$ cat src/rtl/regfile_pkg.sv
// Shared constants and types for the 16 x 16-bit register file.
package regfile_pkg;

  localparam int unsigned DATA_W   = 16;
  localparam int unsigned ADDR_W   = 4;
  localparam int unsigned NUM_REGS = 2 ** ADDR_W;

  typedef logic [DATA_W-1:0] data_t;
  typedef logic [ADDR_W-1:0] addr_t;

  localparam data_t REG_RST_VAL = '0;

endpackage

$ cat src/rtl/regfile_read_port.sv
// One combinational read port: address-indexed mux over the register array.
// With REG_BYPASS_EN defined, a pending write to the same address is forwarded.
module regfile_read_port
  import regfile_pkg::*;
(
  input  data_t [NUM_REGS-1:0] regs_i,
  input  addr_t                addr_i,
`ifdef REG_BYPASS_EN
  input  logic                 byp_en_i,
  input  addr_t                byp_addr_i,
  input  data_t                byp_data_i,
`endif
  output data_t                data_o
);

  always_comb begin
    data_o = regs_i[addr_i];
`ifdef REG_BYPASS_EN
    if (byp_en_i && (byp_addr_i == addr_i)) begin
      data_o = byp_data_i;
    end
`endif
  end

endmodule

$ cat src/rtl/register_file.sv
// 16 x 16-bit register file: two source read ports, one write port whose
// destination is steered by select, and a read port on that destination.
// Optional write-through forwarding is enabled by defining REG_BYPASS_EN.
module register_file
  import regfile_pkg::*;
(
  input  logic              clk,
  input  logic              reset,
  input  logic              regWrite,
  input  logic [ADDR_W-1:0] rs,
  input  logic [ADDR_W-1:0] rt,
  input  logic [ADDR_W-1:0] rd1,
  input  logic [ADDR_W-1:0] rd2,
  input  logic [DATA_W-1:0] writeData,
  input  logic              select,
  output logic [DATA_W-1:0] outR0,
  output logic [DATA_W-1:0] outR1,
  output logic [DATA_W-1:0] outR2
);

  data_t [NUM_REGS-1:0] regs_q, regs_d;
  addr_t                dest;

  assign dest = select ? rd1 : rd2;

  always_comb begin
    regs_d = regs_q;
    if (regWrite) begin
      regs_d[dest] = writeData;
    end
  end

  // Reset wins over a write in the same cycle.
  always_ff @(posedge clk) begin
    if (reset) begin
      regs_q <= {NUM_REGS{REG_RST_VAL}};
    end else begin
      regs_q <= regs_d;
    end
  end

`ifdef REG_BYPASS_EN
  logic byp_en;
  assign byp_en = regWrite && !reset;
`endif

  regfile_read_port u_port_rs (
    .regs_i     (regs_q),
    .addr_i     (rs),
`ifdef REG_BYPASS_EN
    .byp_en_i   (byp_en),
    .byp_addr_i (dest),
    .byp_data_i (writeData),
`endif
    .data_o     (outR0)
  );

  regfile_read_port u_port_rt (
    .regs_i     (regs_q),
    .addr_i     (rt),
`ifdef REG_BYPASS_EN
    .byp_en_i   (byp_en),
    .byp_addr_i (dest),
    .byp_data_i (writeData),
`endif
    .data_o     (outR1)
  );

  regfile_read_port u_port_dest (
    .regs_i     (regs_q),
    .addr_i     (dest),
`ifdef REG_BYPASS_EN
    .byp_en_i   (byp_en),
    .byp_addr_i (dest),
    .byp_data_i (writeData),
`endif
    .data_o     (outR2)
  );

endmodule

$ cat config.mk
export PLATFORM = asap7
export DESIGN_NAME = register_file
export DESIGN_NICKNAME = d
export VERILOG_FILES = /design/src/rtl/regfile_pkg.sv /design/src/rtl/regfile_read_port.sv /design/src/rtl/register_file.sv
export SDC_FILE = /design/constraint.sdc
export NUM_CORES = 1
export LEC_CHECK = 0
export BUFFER_PORTS_ARGS = -buffer_cell BUFx2_ASAP7_75t_R
export CORE_UTILIZATION = 63
export CORNER = BC
export DETAILED_ROUTE_END_ITERATION = 7
export MAX_ROUTING_LAYER = M5
export PLACE_DENSITY_LB_ADDON = 0.12
export SETUP_SLACK_MARGIN = 50.0
export SYNTH_ARGS = -nofsm -noshare
export SYNTH_HDL_FRONTEND = slang
export SYNTH_HIERARCHICAL = 1
export SYNTH_MINIMUM_KEEP_SIZE = 0
export SYNTH_SLANG_ARGS = --single-unit
$ cat constraint.sdc
# times in ps, capacitances in fF
create_clock -name clk -period 220 [get_ports clk]
set_input_delay 11 -clock clk [delete_from_list [all_inputs] [get_ports clk]]
set_output_delay 11 -clock clk [all_outputs]
set_load 1 [all_outputs]
## After elaboration in Yosys (flattened, before gate mapping)

Index checks and enable logic that the tools add are counted.

| cells by class | value |
|---|---|
| reduce and logical (&&, ||, !) cells | 1 |
| multiplexer cells | 10 |
| $lt $le $gt $ge | 4 |

Operator list:

| operator | number |
|---|---|
| $bwmux 256 | 1 |
| $bmux 16 s4 | 3 |
| $demux 16 s4 | 1 |
| $mux 16 | 4 |
| $lt 4x5->1 const B | 3 |
| $ge 4x1->1 const B | 1 |
| $mux 4 | 1 |
| $logic_and 1x1->1 | 1 |

| word-level totals | value |
|---|---|
| logic and storage cells | 31 |
| input bits | 36 |
| register bits after elaboration | 256 |
| output and inout bits | 48 |

## Logic depth before layout (Yosys ltp)

Gate-level depths: netlist (run 1).

| depth | value |
|---|---|
| depth in word-level cells | 6 |
| gate-level depth with buffers | 10 |
| mapped depth without buffers | 6 |

## By module

Netlist (run 1), hierarchy kept.

By module, submodules not included:

| module | seq. area each (sq um) | area an instance (sq um) | times used | cells each |
|---|---|---|---|---|
| register_file | 74.650 | 168.545 | 1 | 1,367 |
| regfile_read_port | 0.000 | 44.498 | 3 | 484 |

## Worst setup path before layout (run 1)

Ideal clock, no wire load.

| path | value |
|---|---|
| path type | input-to-output |
| start | input select |
| end | output outR2[10] |
| data required time | 209.0 ps |
| path buffers | 4 |
| path slack | 35.1 ps |
| stages on the path | 9 |
| data arrival time | 173.9 ps |
| cells stage by stage | BUFx6f AND2x2 AO21x1 BUFx6f BUFx3 BUFx2 OA211x2 OA33x2 NAND2x2 |

| between the ends | value |
|---|---|
| longest elaborated chain between the ends | 3 |

RTL lines:

| what | line | RTL |
|---|---|---|
| start: declaration | register_file.sv:15 | `input logic select,` |
| $mux 4 | register_file.sv:24 | `assign dest = select ? rd1 : rd2;` |
| via dest[1] | register_file.sv:22 | `addr_t dest;` |
| $bmux 16 s4 | regfile_read_port.sv:17 | `data_o = regs_i[addr_i];` |
| $mux 16 (not written as such) | regfile_read_port.sv:17 |  |
| end: declaration | register_file.sv:18 | `output logic [DATA_W-1:0] outR2` |

The timed path passes the listed nets, and every way through them passes these cells. The select of a mux whose other input is x is not followed.

## Worst setup path after layout (run 1)

| path | value |
|---|---|
| start | register regs_q[126] in the netlist's numbering |
| end | output outR1[14] |

| between the ends | value |
|---|---|
| longest elaborated chain between the ends | 2 |

RTL lines:

| what | line | RTL |
|---|---|---|
| start: declaration | register_file.sv:21 | `data_t [NUM_REGS-1:0] regs_q, regs_d;` |
| start signal: assignment | register_file.sv:36 | `regs_q <= {NUM_REGS{REG_RST_VAL}};` |
| start signal: assignment | register_file.sv:38 | `regs_q <= regs_d;` |
| $bmux 16 s4 | regfile_read_port.sv:17 |  |
| $mux 16 (not written as such) | regfile_read_port.sv:17 |  |
| end: declaration | register_file.sv:17 | `output logic [DATA_W-1:0] outR1,` |

No other way between the ends. The select of a mux whose other input is x is not followed.

==> results.tsv, run 1 <==
metric	value	unit
status	finished with violations	
failing checks	setup timing	
Setup crit start kind	flip-flop	
die width	23.9	um
critical-path maximum fanout	3	
syn avg cell area	0.107	um2
fraction of layout cells with a size suffix above 1	41.4	%
final-report setup violation count	47	
max_slew headroom	59.3	%
Core Area	471	um2
Vias	25553	
RSZ-0062 raised after global routing	yes	
Routed WL	8210	um
DR pass1 iterations	4	
Starting Density	64.1	%
Setup TNS	-189	ps
hold path startpoint	rd2[0]	
Adder-Cell Fraction of Synth Area	0	%
DRT iter0 DRCs	840	
antenna cells	0	
Slowest-stage cell, CP	DFFHQNx1	
root buf cell	BUFx8	
non-filler instance count after layout	3066	
synthesized cell area	302	um2
Residual DRC	0	
Area contributors post-synth	DFFHQNx1 25%, OA211x2 21%, NAND2x1 11%	
max reg flops	256	
first-pass GRT wire length	12100	um
clk buf depth	3	
xor/xnor share of the synthesized area	0	%
post-synthesis sequential area ratio	24.7	%
element type at the critical path end	primary output	
Critical R2R Capture	regs_q[174]	
CTS tree	built	
Nets	2933	
final worst slack	-9.50	ps
Area Growth Syn to Fin	4.98	%
GPL Wtd Cong	0.692	
input/output buffers	83	
clock slew at reported path FFs	15	ps
number of global-route vias before repair	22177	
Max VDD drop	12.8	mV
largest net degree at the start of global routing	65	
Synth top area share	24.7	%
leak pwr	225	nW
syn_nets	2855	
Final Hold Viols	0	
Largest regs	regs_q x256	
FF+latch count, synth	256	
MaxCap Viol Count	0	
Worst EP arrival	219	ps
PwrDens	13900	nW/um2
f_max	4.36	GHz
hold depth	4	
delay-heaviest family, CP	compound AO/OA/AOI/OAI gates	
Vias/cell	8.33	
buffer and inverter count on the worst path	2	
WS Path Type	reg2out	
Hold Path End	regs_q[145]	
Max Slew Vio Count	0	
Ys Warns	35	
Routed WL per cell	2.68	um
largest family of logic cells by synthesized area	compound AO/OA/AOI/OAI gates	
hold crit path type	in2reg	
# rows	80	
Post-Synthesis Cells	2819	
total grt overflow	0	
num ports	84	
pre-CTS WS	0.603	ps
Total GRT Usage	21.7	%
Synth cell types	24	
post-synthesis compound-gate area fraction	33.7	%
largest reg by FF count	regs_q	
post-synthesis simple-gate area fraction	23.1	%
Final period util	104	%
area leader, netlist	DFFHQNx1	
Cell Chain, Critical Path	INVx2 > NAND2x1 > OA211x2 > OA33x2 > NAND2x2 > BUFx3	
max incr delay on CP	43	ps
Placed Cells	2921	
Finished Core Util	67.3	%
H-tree levels	1	
Detailed Place HPWL	5670	um
Die Span Y	23.9	um
Worst-Skew Late Latency	68	ps
Worst EP required	209	ps
Tmin final	230	ps
CTS Buf Count	16	
reg2reg start	regs_q[174]	
ANT nets after route	0	
Fin Hold WS	3.05	ps
clock sinks	256	
Die ar.	571	um2
Worst-Margin Slew	130	ps
commonest cells after routing, fill and taps aside	544 x OA211x2, 543 x INVx1, 389 x NAND2x1	
Worst Skew	0	ps
most common cell after layout, fill and taps aside	OA211x2	
register-to-register setup slack	104	ps
worst r2r path cells	4	
## timing repair
| action | in CTS | in global routing |
|---|---|---|
| endpoints found under the hold margin | 113 | 0 |
| setup buffers | 39 | 13 |
| hold buffers | 66 | 0 |
| gates cloned | 0 | 0 |
| endpoints found under the setup margin | 48 | 48 |
| pin swaps | 64 | 28 |
| resized for setup | 154 | 4 |
## cells in the mapped netlist
cell type / instances
INVx1: 654
OA211x2: 544
NAND2x1: 390
DFFHQNx1: 256
AO21x1: 249
NOR2x1: 162
BUFx2: 160
OA33x2: 96
AND4x1: 65
NAND2x2: 56
AND3x1: 33
BUFx3: 32
BUFx12f: 29
BUFx6f: 28
AND2x2: 20
AO21x2: 11
BUFx4f: 9
OR2x2: 7
OAI21x1: 5
AO32x2: 4
NAND3x2: 4
AND2x4: 2
AO32x1: 2
OR3x1: 1
## kinds of logic (layout without fill, tap and decap cells)
logic type             after synthesis  after routing
buffers and inverters              912            999
AOI/OAI and AO/OA                  911            911
and+or+nand+nor                    740            740
DFF                                256            256
## worst max-delay path by stage
stage / endpoint / startpoint / cells past startpoint
after floorplan: outR2[14] / select / 10
after global placement: outR2[5] / select / 9
after detailed placement: outR2[3] / select / 9
after CTS: outR1[15] / regs_q[111] / 6
after global routing: outR1[15] / regs_q[127] / 6
final: outR1[14] / regs_q[126] / 6
## cell type report
class / count / area [um2]
Fill cell: 2635 / 154
Clock buffer: 20 / 5.64
Timing Repair Buffer: 318 / 29.0
Clock inverter: 7 / 1.12
Inverter: 654 / 30.2
Tap cell: 160 / 4.67
Multi-Input combinational cell: 1651 / 172
Sequential cell: 256 / 74.6
## power breakdown
| part | internal [W] | switching (W) |
|---|---|---|
| Clock | 0.000747 | 0.000698 |
| Combinational | 0.000510 | 0.000627 |
| Sequential | 0.00180 | 0.0000189 |
## metal layers
layer / global-route usage (%) / wire [um] / vias up
M1: - / - / 9628
M5: 2.64 / 198 / 0
M2: 36.2 / 2750 / 13743
M7: - / 0 / -
M6: - / 0 / 0
M3: 38.5 / 4400 / 2009
M4: 2.65 / 856 / 173
## worst register-to-register path: stages, from the launching register on
cell      delay (ps)
DFFHQNx1          37
INVx1             18
AO21x1            20
OA211x2           25
BUFx2             14
## stage by stage
stage | power (W) | area (um2)
2_1_floorplan | 0.00283 | 302
3_3_place_gp | 0.00294 | 299
3_5_place_dp | 0.00295 | 299
4_1_cts | 0.00438 | 316
5_1_grt | 0.00447 | 317
6_report | 0.00440 | 317
Power figures use the tool's default switching activity.
==> inputs of run 2 (changes only) <==
SKIP_CTS_REPAIR_TIMING = 1   (was not set)
==> run 2 against run 1 <==
The flow finishes with violations (hold timing, setup timing); sequential share of layout area grew 0.11 points; register-to-register slack lost 2 ps; die area is the same; hold slack lost 3.8 ps.
==> results.tsv, run 2 (same netlist as run 1, synthesis figures left out) <==
metric	value	unit	change
status	finished with violations		unchanged
total grt overflow	0		unchanged
hold crit path type	in2reg		unchanged
Detailed Place HPWL	5670	um	unchanged
Worst EP required	209	ps	about the same
Routed WL	8180	um	was 8210 um
leak pwr	222	nW	was 225 nW
Total GRT Usage	21.3	%	was 21.7%
Starting Density	64.1	%	unchanged
H-tree levels	1		unchanged
non-filler instance count after layout	3053		was 3,066
Largest regs	regs_q x256		unchanged
failing checks	hold timing, setup timing		was setup timing
M2 usage	35.8	%	was 36.2%
Fill cells	2647		was 2,635
MaxCap Viol Count	0		unchanged
Max VDD drop	13.0	mV	was 12.8 mV
DR pass1 iterations	5		was 4
Reg area	74.6	um2	unchanged
Final period util	105	%	was 104%
Worst Skew	0	ps	unchanged
root buf cell	BUFx8		unchanged
die width	23.9	um	unchanged
Final Hold Viols	5		was 0
antenna cells	0		unchanged
fraction of layout cells with a size suffix above 1	40.3	%	was 41.4%
Max Slew Vio Count	0		unchanged
Setup TNS	-217	ps	was -189 ps
ANT nets after route	0		unchanged
Area Growth Syn to Fin	4.48	%	was 4.98%
Residual DRC	0		unchanged
input/output buffers	83		unchanged
GR peak layer	M3		unchanged
first-pass GRT wire length	11800	um	was 12,100 um
clock sinks	256		unchanged
Worst EP arrival	220	ps	was 219 ps
Die ar.	571	um2	unchanged
Fin Hold WS	-0.776	ps	was 3.05 ps
max reg flops	256		unchanged
Nets	2920		was 2,933
RSZ-0062 raised after global routing	yes		unchanged
element type at the critical path end	primary output		unchanged
largest net degree at the start of global routing	65		unchanged
clk buf depth	3		unchanged
# rows	80		unchanged
Vias/cell	8.39		was 8.33
Core Area	471	um2	unchanged
Worst-Margin Slew	128	ps	was 130 ps
Routed WL per cell	2.68	um	about the same
Die Span Y	23.9	um	unchanged
commonest cells after routing, fill and taps aside	567 x INVx1, 544 x OA211x2, 389 x NAND2x1		was 544 x OA211x2, 543 x INVx1, 389 x NAND2x1
most common cell after layout, fill and taps aside	INVx1		was OA211x2
num ports	84		unchanged
clock slew at reported path FFs	13	ps	was 15 ps
Placed Cells	2921		unchanged
Vias	25628		was 25,553
grt M3 use	37.0	%	was 38.5%
DRT iter0 DRCs	752		was 840
WS Path Type	reg2out		unchanged
fin area	316	um2	was 317 um2
number of global-route vias before repair	21586		was 22,177
CTS Buf Count	16		unchanged
final worst slack	-10.8	ps	was -9.50 ps
area of the multi-input gates	172	um2	unchanged
PwrDens	13900	nW/um2	about the same
max_slew headroom	60.1	%	was 59.3%
CTS tree	built		unchanged
Tmin final	231	ps	was 230 ps
placed cell area	299	um2	unchanged
largest reg by FF count	regs_q		unchanged
GPL Wtd Cong	0.692		unchanged
final-report setup violation count	47		unchanged
f_max	4.33	GHz	was 4.36 GHz
critical-path maximum fanout	3		unchanged
Worst-Skew Late Latency	67	ps	was 68 ps
M4 GRT Util	3.01	%	was 2.65%
Setup crit start kind	flip-flop		unchanged
## run 2: changes by cell type in the layout (fill, tap and decap cells not counted)
cell | previous run | this run
BUFx3 | 173 | 160
INVx1 | 543 | 567
INVx2 | 111 | 87
## run 2: path summary, 6_finish.rpt
path	start	to	slack [ps]	cells after the start
worst min-delay path	writeData[10]	regs_q[202]	-0.8	4
worst max-delay path	regs_q[108]	outR0[12]	-11	6
worst max register to register	regs_q[174]	regs_q[174]	102	4
worst min register to register	regs_q[15]	regs_q[15]	51	2
## run 2: worst max-delay path, cell delays in order, from the launching register on
cell	delay, ps
DFFHQNx1	40
INVx1	19
NAND2x1	7
OA211x2	26
OA33x2	33
NAND2x2	13
BUFx3	14
## run 2: cell type report
| class | count | area share [%] |
|---|---|---|
| clock buffers | 20 | 1.79 |
| inverters | 654 | 9.47 |
| flip-flops and latches | 256 | 23.7 |
| well taps | 160 | 1.48 |
| multi-input cells | 1651 | 54.4 |
| clock inverters | 7 | 0.356 |
| repair buffers | 305 | 8.84 |
## run 2: layer usage
layer,up-vias,routed length [um],share of wire (%)
M1,9603,-,-
M2,13750,2680,33
M3,2062,4340,53
M4,213,917,11
M5,0,241,2.9
M6,0,0,0
M7,-,0,0
## run 2: stage by stage
| stage | utilization, % | setup slack [ps] | total power (W) |
|---|---|---|---|
| finish | 67.0 | -10.8 | 0.00440 |
| detailed placement | 63.4 | 0.603 | 0.00295 |
| global route | 67.0 | -17.2 | 0.00447 |
| global placement | 63.4 | 3.54 | 0.00294 |
| CTS | 64.8 | -16.4 | 0.00433 |
| floorplan | - | 39.8 | 0.00283 |
## run 2: where the power goes
group	leakage (nW)	internal [W]	switching, W
Sequential	42.2	0.00180	0.0000182
Combinational	174	0.000507	0.000625
Clock	6.21	0.000747	0.000699
Total	222	0.00306	0.00134
==> inputs of run 3 (changes only) <==
CTS_CLUSTER_SIZE = 24   (was not set)
REMOVE_ABC_BUFFERS = 1   (was not set)
==> run 3 against run 2 <==
The flow finishes with violations (setup timing); hold slack better by 2.3 ps; non-clock buffer count is 9 lower; global-route usage is 1.2 points higher; critical path depth rose by 1; fmax fell by 7.8%; first-iteration DRC count up 15%; register-to-register slack gained 6 ps; clock skew unchanged; clock power barely moved; clock-buffer cell count grew 5; sequential share of layout area barely moved; via count up 0.78%; critical path type is now in2out; largest cell class unchanged.
==> results.tsv, run 3 (same netlist as run 1, synthesis figures left out) <==
metric	value	unit	change
# rows	80		unchanged
antenna cells	0		unchanged
placed cell area	299	um2	about the same
Logic pwr share	25.8	%	was 25.7%
Switching Power	0.00134	W	about the same
Max Slew Vio Count	0		unchanged
clock power share	33.2	%	was 32.9%
WL M2	2790	um	was 2680 um
number of global-route vias before repair	21851		was 21,586
Finished Core Util	67.0	%	about the same
root buf cell	BUFx8		unchanged
Area Growth Syn to Fin	4.52	%	was 4.48%
largest reg by FF count	regs_q		unchanged
PwrDens	14100	nW/um2	was 13,900 nW/um2
Final period util	114	%	was 105%
die width	23.9	um	unchanged
clock sinks	256		unchanged
hold path startpoint	writeData[3]		was writeData[10]
commonest cells after routing, fill and taps aside	554 x INVx1, 544 x OA211x2, 390 x NAND2x1		was 567 x INVx1, 544 x OA211x2, 389 x NAND2x1
f_max	3.99	GHz	was 4.33 GHz
clk buf depth	3		unchanged
RSZ-0062 raised after global routing	yes		unchanged
reg2reg start	regs_q[233]		was regs_q[174]
fin area	316	um2	about the same
Placed Cells	2919		was 2,921
hold crit path type	in2reg		unchanged
WS Path Type	in2out		was reg2out
failing checks	setup timing		was hold timing, setup timing
Sw Share	30.2	%	was 30.5%
Final Hold Viols	0		was 5
Vias	25829		was 25,628
input/output buffers	83		unchanged
Core Area	471	um2	unchanged
routed wl M3	4370	um	was 4340 um
Power Internal	0.00311	W	was 0.00306 W
Worst EP required	209	ps	about the same
num ports	84		unchanged
Die ar.	571	um2	unchanged
status	finished with violations		unchanged
Fill cells	2712		was 2,647
Routed WL per cell	2.81	um	was 2.68 um
register-to-register setup slack	107	ps	was 102 ps
element type at the critical path end	primary output		unchanged
Residual DRC	0		unchanged
Max VDD drop	12.0	mV	was 13.0 mV
first-pass GRT wire length	12300	um	was 11,800 um
Routed WL	8570	um	was 8180 um
Final Power	0.00445	W	was 0.00440 W
Worst Skew	0	ps	unchanged
non-filler instance count after layout	3045		was 3,053
H-tree levels	1		unchanged
WL M4	1180	um	was 917 um
DR pass1 iterations	5		unchanged
largest net degree at the start of global routing	65		unchanged
final-report setup violation count	41		was 47
DRT iter0 DRCs	867		was 752
Die Span Y	23.9	um	unchanged
Setup crit start kind	input pin		was flip-flop
Starting Density	64.1	%	unchanged
Worst-Margin Slew	230	ps	was 128 ps
Largest regs	regs_q x256		unchanged
area of the multi-input gates	172	um2	about the same
CTS tree	built		unchanged
fraction of layout cells with a size suffix above 1	40.6	%	was 40.3%
Worst EP arrival	239	ps	was 220 ps
clock slew at reported path FFs	14	ps	was 13 ps
GPL Wtd Cong	0.688		was 0.692
Sequential Power Share	41.0	%	was 41.4%
Detailed Place HPWL	5430	um	was 5670 um
Critical Path Source	rs[0]		was regs_q[108]
leak pwr	223	nW	was 222 nW
final worst slack	-30.3	ps	was -10.8 ps
most common cell after layout, fill and taps aside	INVx1		unchanged
CTS Buf Count	16		unchanged
ANT nets after route	0		unchanged
pre-CTS WS	1.13	ps	was 0.603 ps
MaxCap Viol Count	0		unchanged
total grt overflow	0		unchanged
Vias/cell	8.48		was 8.39
Reg area	74.6	um2	unchanged
Tmin final	250	ps	was 231 ps
Total GRT Usage	22.5	%	was 21.3%
max_slew headroom	28.1	%	was 60.1%
Nets	2911		was 2,920
critical-path maximum fanout	64		was 3
Worst-Skew Late Latency	66	ps	was 67 ps
max reg flops	256		unchanged
run 3: cell count changes in the layout (fill, tap and decap cells not counted), moves of 3 or more:
cell    before  now
INVx1      567  554
INVx3        5    2
BUFx6f      44   56
INVx2       87  100
BUFx2       99  102
BUFx3      160  139
run 3: worst max-delay path, stage by stage:
cell	delay [ps]
BUFx2	13
INVx1	8
BUFx6f	17
OA211x2	71
OA33x2	34
NAND2x2	11
BUFx3	13
run 3: final cells by class:
type,count,share of cell area (%)
Multi-Input combinational cell,1651,54.4
Inverter,654,9.52
Clock buffer,25,1.95
Tap cell,160,1.48
Timing Repair Buffer,296,8.87
Clock inverter,3,0.166
Sequential cell,256,23.6
run 3: worst paths after layout:
path,cells after the start,endpoint
setup / recovery,7,outR0[11]
hold / removal,4,regs_q[195]
setup reg to reg,4,regs_q[233]
hold reg to reg,2,regs_q[83]
run 3: layer usage:
layer	global-route usage [%]	up-vias	part of all wire [%]
M4	2.79	206	14
M7	-	-	0
M3	37.9	2349	51
M2	39.7	13690	32
M5	2.84	0	2.7
M1	-	9584	-
M6	-	0	0
run 3: metrics by stage:
stage	hold WS, ps	setup TNS [ps]
2_1_floorplan	18.5	-18216
3_3_place_gp	40.7	0
3_5_place_dp	40.7	0
4_1_cts	-30.8	-347
5_1_grt	1.78	-419
6_report	1.56	-363
run 3: power groups by stage:
| stage | Combinational (W) | Sequential (W) | Clock [W] |
|---|---|---|---|
| floorplan | 0.000698 | 0.00188 | 0 |
| global placement | 0.00107 | 0.00188 | 0 |
| detailed placement | 0.00108 | 0.00188 | 0 |
| CTS | 0.00108 | 0.00182 | 0.00146 |
| global route | 0.00118 | 0.00182 | 0.00151 |
| finish | 0.00115 | 0.00182 | 0.00148 |
